### config.mk
export PLATFORM = asap7
export DESIGN_NAME = cpu_step_controller
export DESIGN_NICKNAME = d
export VERILOG_FILES = /design/src/rtl/cpu_ctrl_pkg.sv /design/src/rtl/rise_detect.sv /design/src/rtl/cpu_step_controller.sv
export SDC_FILE = /design/constraint.sdc
export NUM_CORES = 1
export LEC_CHECK = 0
export CORE_UTILIZATION = 40
export CORNER = TC
export DETAILED_ROUTE_END_ITERATION = 7
export DONT_BUFFER_PORTS = 1
export PLACE_DENSITY = 0.61
export SLEW_MARGIN = 30
export SYNTH_ARGS = -nofsm -noshare
export SYNTH_HDL_FRONTEND = slang
export SYNTH_SLANG_ARGS = --single-unit
### constraint.sdc
# times in ps, capacitances in fF
create_clock -name clk -period 480 [get_ports clk]
set_input_delay 24 -clock clk [delete_from_list [all_inputs] [get_ports clk]]
set_output_delay 24 -clock clk [all_outputs]
set_load 0.5 [all_outputs]
### src/rtl/cpu_ctrl_pkg.sv
// Shared types for the CPU step controller: FSM state encoding and PC width.
// The divider width helper keeps a 1-bit counter when RATE_DIV is 1.
package cpu_ctrl_pkg;

  localparam int PC_W = 9;

  typedef enum logic [1:0] {
    IDLE  = 2'd0,
    RUN   = 2'd1,
    BREAK = 2'd2,
    DONE  = 2'd3
  } ctrl_state_t;

  function automatic int div_width(input int rate);
    return (rate > 1) ? $clog2(rate) : 1;
  endfunction

endpackage

### src/rtl/rise_detect.sv
// Rising-edge detector on a level input: rise_out is combinational on sig_in.
// One register of history; rise_out is high for the single clk where sig_in first reads 1.
module rise_detect (
  input  logic clk,
  input  logic reset,
  input  logic sig_in,
  output logic rise_out
);

  logic sig_q;

  always_ff @(posedge clk or posedge reset) begin
    if (reset) begin
      sig_q <= 1'b0;
    end else begin
      sig_q <= sig_in;
    end
  end

  assign rise_out = sig_in & ~sig_q;

endmodule

### src/rtl/cpu_step_controller.sv
// Sequences the core's clock-enable: single-step, free-run, breakpoint and halt control.
// cpu_en is registered, one clk after the deciding edge; no backpressure, DONE is left only by reset.
module cpu_step_controller #(
  parameter int PC_W     = cpu_ctrl_pkg::PC_W,
  parameter int RATE_DIV = 4,
  parameter int CNT_W    = 16
) (
  input  logic             clk,
  input  logic             reset,
  input  logic             step_pb,
  input  logic             run_sw,
  input  logic             bp_en,
  input  logic [PC_W-1:0]  bp_addr,
  input  logic [PC_W-1:0]  pc,
  input  logic             halt_instr,
  output logic             cpu_en,
  output logic [1:0]       state_o,
  output logic [CNT_W-1:0] retired_cnt
);

  import cpu_ctrl_pkg::*;

  localparam int               DIV_W    = div_width(RATE_DIV);
  localparam logic [DIV_W-1:0] DIV_LAST = DIV_W'(RATE_DIV - 1);

  ctrl_state_t      state_q, state_d;
  logic [DIV_W-1:0] div_q, div_d;
  logic             skip_q, skip_d;
  logic             cpu_en_q, cpu_en_d;
  logic [CNT_W-1:0] retired_q, retired_d;

  logic step_rise;
  logic tick;
  logic bp_hit;

  rise_detect u_step_rise (
    .clk      (clk),
    .reset    (reset),
    .sig_in   (step_pb),
    .rise_out (step_rise)
  );

  assign tick   = (div_q == DIV_LAST);
  // skip lets the instruction parked on the breakpoint retire once before re-arming
  assign bp_hit = bp_en && (pc == bp_addr) && !skip_q;

  always_comb begin
    state_d   = state_q;
    div_d     = div_q;
    skip_d    = skip_q;
    cpu_en_d  = 1'b0;
    retired_d = retired_q;

    if (cpu_en_q && (retired_q != {CNT_W{1'b1}})) begin
      retired_d = retired_q + CNT_W'(1);
    end

    case (state_q)
      IDLE: begin
        if (run_sw) begin
          state_d = RUN;
          div_d   = '0;
        end else if (step_rise) begin
          if (halt_instr) begin
            state_d = DONE;
          end else begin
            cpu_en_d = 1'b1;
          end
        end
      end

      RUN: begin
        if (!run_sw) begin
          state_d = IDLE;
          div_d   = '0;
        end else if (tick) begin
          div_d = '0;
          if (bp_hit) begin
            state_d = BREAK;
          end else if (halt_instr) begin
            state_d = DONE;
          end else begin
            cpu_en_d = 1'b1;
            skip_d   = 1'b0;
          end
        end else begin
          div_d = div_q + DIV_W'(1);
        end
      end

      BREAK: begin
        if (step_rise) begin
          if (halt_instr) begin
            state_d = DONE;
          end else begin
            cpu_en_d = 1'b1;
            skip_d   = 1'b1;
            div_d    = '0;
            state_d  = run_sw ? RUN : IDLE;
          end
        end
      end

      DONE: begin
        state_d = DONE;
      end

      default: begin
        state_d = IDLE;
      end
    endcase
  end

  always_ff @(posedge clk or posedge reset) begin
    if (reset) begin
      state_q   <= IDLE;
      div_q     <= '0;
      skip_q    <= 1'b0;
      cpu_en_q  <= 1'b0;
      retired_q <= '0;
    end else begin
      state_q   <= state_d;
      div_q     <= div_d;
      skip_q    <= skip_d;
      cpu_en_q  <= cpu_en_d;
      retired_q <= retired_d;
    end
  end

  assign cpu_en      = cpu_en_q;
  assign state_o     = state_q;
  assign retired_cnt = retired_q;

endmodule

==> metrics.csv, run 1 <==
metric,value,unit
status,finished with violations,
failing checks,hold timing,
Sinks on Clock Net,23,
dpl hpwl,335.2,um
Core Rows,28,
Final ANT Viol Nets,0,
MaxCap Viol Count,0,
Final Hold Fails,2,
Skew-Pair Late Insertion Delay,49,ps
crit-path max FO,12,
M4 routed WL,52,um
crit start category,flip-flop,
gr usage total,5.762,%
DRT Pass-1 Iters,4,
grt M4 use,2.748,%
Yosys cell types,34,
Die ar.,93.55,sq um
Worst Skew,6.146,ps
LEAKAGE,16.73,nW
Post-CTS Setup Inserts,0,
Nets,218,
total core area,57.56,sq um
endpoints failing setup,0,
via density per instance,6.329,
H-tree Lvls,1,
M2 WL,144,um
vias in the first global route,1462,
post-synthesis sequential area ratio,37.03,%
ant diodes,0,
Final period util,60.03,%
Post-Route Utilization,46.15,%
Post-Route WL,422,um
Worst slew margin,39.40,%
hold crit path type,input pin to async pin,
Logic pwr share,35.8,%
largest net degree at the start of global routing,24,
CTS tree,done,
GR Util M2,11.62,%
drt first-iter violations,46,
Max Freq,3.470,GHz
Port Buf Inserts,0,
Net Sw Frac,36.77,%
Yosys warning total,1,
WP data required,512,ps
Post-CTS Hold Buffers,6,
Post-CTS Resized,0,
hold slack final,-1.167,ps
wire length per cell,1.695,um
initial core utilization,40.91,%
pwr dens,6061,nW/um^2
Setup TNS,0,ps
clock buffer depth,2,
Sequential Power Share,44.1,%
Post-Synthesis Cells,166,
share of post-route cells with drive strength above 1,28.50,%
Top-Level Pins,43,
M3 Usage GRT,11.81,%
chip width,9.672,um
clk slew on worst S/H paths,41,ps
Switch Pwr,0.05921,mW
number of synthesized register bits,23,
RSZ-0062 raised after global routing,no,
R2R Path Start,retired_cnt[8],
CP endpoint kind,flip-flop,
M3 wire length,205,um
synthesized area,23.55,sq um
Die Y,9.672,um
Placer Congestion,0.5709,
global-route wire length before repair,678,um
slew at the pin closest to its max-slew limit,193.9,ps
Synth-to-Final Area Change,12.82,%
Final Cell Area,26.56,sq um
Worst Setup Path Type,flip-flop to flip-flop,
post-place instance area,25.70,sq um
most used routing layer,M3,
vias,1576,
Inserted Clock Buffers,3,
"Remaining Overflow, GRT",0,
Tmin final,288.2,ps
Avg Synthesized Cell Area,0.1418,sq um
Setup crit start,retired_cnt[8],
FILL cells,304,
clock power share,20.1,%
DRC Markers,0,
internal power component,0.1018,mW
CP arrival,320,ps
Final Slew Violations,0,
Root Buffer,BUFx2,
Peak VDD IR,0.001813,V
[cells in the final DEF, fill, tap and decap left out, drive strengths merged]
cell	n
INV	31
NAND2	7
OAI21	2
NOR2	4
OA211	2
DFFASRHQN	23
AOI211	2
OR2	4
OR5	3
OA22	1
NOR3	1
AND5	1
AND2	5
BUF	10
AND4	2
AO222	1
OR4	11
AO32	2
OA222	1
AOI21	1
OR3	10
TIEHI	23
XNOR2	17
AO221	1
AOI221	1
AO31	2
OA31	3
OA21	6
XOR2	6
AO21	10
[metrics by stage]
stage / power (mW) / setup WS (ps) / instances
after floorplan: 0.1232 / 215.3 / 188
after global placement: 0.1268 / 201.5 / 239
after detailed placement: 0.1280 / 195.9 / 239
after CTS: 0.1617 / 194.4 / 249
after global routing: 0.1670 / 186.9 / 249
final: 0.1610 / 191.8 / 249
[flip-flops by register name, summed over array words and instances (netlist names)]
register and count:
cpu_en 1, div_q 2, retired_cnt 16, skip_q 1, state_o 2, u_step_rise.sig_q 1
[cells in the mapped netlist]
library cell | count | area [sq um]
XNOR2x1 | 5 | 0.8748
INVx1 | 31 | 1.356
AOI211x1 | 2 | 0.3499
OR3x1 | 10 | 0.8748
OA22x2 | 1 | 0.1458
AO221x1 | 1 | 0.1458
AOI221x1 | 1 | 0.2041
OA211x2 | 2 | 0.2333
BUFx6f | 1 | 0.1458
AND4x1 | 2 | 0.2041
OR2x2 | 4 | 0.3499
OR4x1 | 10 | 1.021
XNOR2x2 | 12 | 1.925
AND2x2 | 5 | 0.4374
TIEHIx1 | 1 | 0.04374
OR5x2 | 1 | 0.1312
NAND2x1 | 7 | 0.6124
AO32x1 | 2 | 0.2333
OAI21x1 | 2 | 0.2333
OR4x2 | 1 | 0.1166
AO21x1 | 10 | 0.8748
XOR2x2 | 6 | 0.9623
AOI21x1 | 1 | 0.1166
AO222x2 | 1 | 0.1750
NOR2x1 | 4 | 0.3499
OA21x2 | 6 | 0.6124
AO31x2 | 2 | 0.4666
OA31x2 | 3 | 0.6561
BUFx2 | 4 | 0.2916
OA222x2 | 1 | 0.1750
NOR3x1 | 1 | 0.1604
DFFASRHQNx1 | 23 | 8.719
OR5x1 | 2 | 0.2333
AND5x1 | 1 | 0.1166
[power groups by stage]
stage	registers (mW)	clock network, mW	logic, mW
after floorplan	0.0638	0	0.0594
after global placement	0.0720	0	0.0548
after detailed placement	0.0722	0	0.0558
after CTS	0.0707	0.0328	0.0582
after global routing	0.0723	0.0339	0.0608
final	0.0710	0.0323	0.0577
[cell type report]
| cell class | count | area (sq um) | area share [%] |
|---|---|---|---|
| sequential | 23 | 8.719 | 32.82 |
| tie | 23 | 1.006 | 3.787 |
| inverter | 31 | 1.356 | 5.104 |
| timing repair buffer | 6 | 0.4374 | 1.647 |
| clock buffer | 4 | 0.4228 | 1.592 |
| tap | 56 | 1.633 | 6.147 |
| multi-input combinational | 106 | 12.99 | 48.90 |
[kinds of logic after synthesis]
kind of cell / synth area share, %
compound gates: 19.63
flops: 37.03
simple gates: 19.57
other cells: 0.1858
xor+xnor: 15.98
buf+inv: 7.616
[path summary, 6_finish.rpt]
check,slack (ps),end,depth (start not counted)
worst max register to register,192,retired_cnt[1],4
min in group clk,5,state_o[0],3
worst max-delay path,192,retired_cnt[1],4
max in group asynchronous,446,div_q[0],1
worst min-delay path,-1,retired_cnt[9],1
worst min register to register,57,retired_cnt[15],1
[layer usage]
metal,vias up,part of all wire [%]
M1,590,-
M2,864,34
M3,101,49
M4,21,12
M5,0,4.7
M6,0,0
M7,-,0
[critical path, cell delays in order (launching register included)]
cell and delay (ps):
DFFASRHQNx1 82, OR5x2 61, NOR2x1 50, AOI211x1 39, XNOR2x2 36
Note: power is estimated with default switching activity, not from simulation.
==> inputs of run 2 (changes only) <==
Settings changed: PLACE_DENSITY 0.61 to 0.63.
Clock period 480 ps to 260 ps, I/O delays scaled along.
==> metrics.csv, run 2 (synthesis results as in run 1) <==
metric,value,unit
Port Buf Inserts,0,
crit start category,flip-flop,
via density per instance,6.034,
Setup crit start,state_o[0],
M4 routed WL,57,um
Die ar.,93.55,sq um
global-route wire length before repair,705,um
Inserted Clock Buffers,3,
initial core utilization,40.91,%
Max Freq,3.971,GHz
Nets,237,
Final ANT Viol Nets,0,
clock buffer depth,2,
wire length per cell,1.593,um
status,finished clean,
chip width,9.672,um
"CP delay by family, top",flip-flops,
Final Cell Area,28.17,sq um
Synth-to-Final Area Change,19.63,%
vias,1617,
endpoints failing setup,0,
slew at the pin closest to its max-slew limit,197.9,ps
dpl hpwl,334.6,um
ant diodes,0,
Cells after DPL,253,
Final Hold Fails,0,
total core area,57.56,sq um
crit-path max FO,7,
clk slew on worst S/H paths,40,ps
"Remaining Overflow, GRT",0,
Final Slew Violations,0,
Setup TNS,0,ps
CP arrival,300,ps
WP data required,308,ps
gr usage total,6.050,%
DRC Markers,0,
Die Y,9.672,um
DRT Pass-1 Iters,2,
H-tree Lvls,1,
RSZ-0062 raised after global routing,no,
Largest register FFs,16,
post-place instance area,26.93,sq um
share of post-route cells with drive strength above 1,35.38,%
MaxCap Viol Count,0,
largest net degree at the start of global routing,24,
Core Rows,28,
M2 WL,143,um
Post-Layout Cell Count,268,
Placer Congestion,0.5348,
LEAKAGE,19.53,nW
Root Buffer,BUFx2,
"most common cell after layout, fill and taps aside",INVx1,
Final period util,96.86,%
drt first-iter violations,34,
Skew-Pair Late Insertion Delay,49,ps
Tmin final,251.8,ps
slowest CP cell,DFFASRHQNx1,
most frequent cells in the layout,"31 x INVx1, 23 x DFFASRHQNx1, 23 x TIEHIx1",
pwr dens,11240,nW/um^2
R2R Path Start,state_o[0],
CP max stage delay,87,ps
Worst Setup Path Type,flip-flop to flip-flop,
Post-Route WL,427,um
Peak VDD IR,0.003034,V
Top-Level Pins,43,
hold crit path type,input pin to flip-flop,
hold path start,step_pb,
Worst Skew,4.701,ps
CTS tree,done,
Post-Route Utilization,48.94,%
critical-path cell list,INVx1 > OA211x2 > OR3x1 > OA31x2 > BUFx2,
M3 wire length,208,um
Sinks on Clock Net,23,
Worst slew margin,38.16,%
vias in the first global route,1610,
CP endpoint kind,flip-flop,
worst path bufs/invs,2,
==> run 2: cell type report <==
cell class | count | area, sq um
fillers | 297 | 29.39
multi-input cells | 106 | 13.01
flip-flops and latches | 23 | 8.719
repair buffers | 25 | 2.027
well taps | 56 | 1.633
inverters | 31 | 1.356
tie cells | 23 | 1.006
clock buffers | 4 | 0.4228
==> run 2: path summary, 6_finish.rpt <==
kind,to,slack (ps),depth (start not counted)
hold reg to reg,retired_cnt[15],57,1
min in group asynchronous,retired_cnt[10],7,2
setup / recovery,state_o[1],8,5
max in group asynchronous,retired_cnt[2],217,2
hold / removal,skip_q,4,4
setup reg to reg,state_o[1],8,5
==> run 2: what timing repair did <==
action,4_1_cts,5_1_grt
hold buffers,11,0
setup endpoints to repair,0,3
endpoints found under the hold margin,29,0
resized for setup,0,1
setup buffers,0,0
==> run 2: routing by layer <==
layer	global-route usage, %	vias to the layer above	part of all wire, %
M2	11.67	879	33
M5	1.832	0	4.0
M6	0	0	0
M4	3.559	19	13
M3	12.47	91	49
M1	-	628	-
M7	0	-	0
==> run 2: per-stage QoR <==
step	setup WS [ps]	power (mW)	hold slack (ps)
after floorplan	-4.680	0.2274	2.624
after global placement	9.203	0.2536	2.766
after detailed placement	7.428	0.2542	2.793
after CTS	4.102	0.3191	1.682
after global routing	0.5053	0.3288	1.239
final	8.176	0.3167	4.054
==> run 2: report_power, final <==
group	internal (mW)	switching [mW]	total [mW]
Clock	0.0281	0.0316	0.0596
Combinational	0.0773	0.0610	0.138
Sequential	0.0978	0.0210	0.119
Total	0.203	0.114	0.317
==> run 2: worst min-delay path, stage by stage <==
cell,delay [ps]
NAND2x1,10
OR4x1,19
NAND2x1,7
OA31x2,23
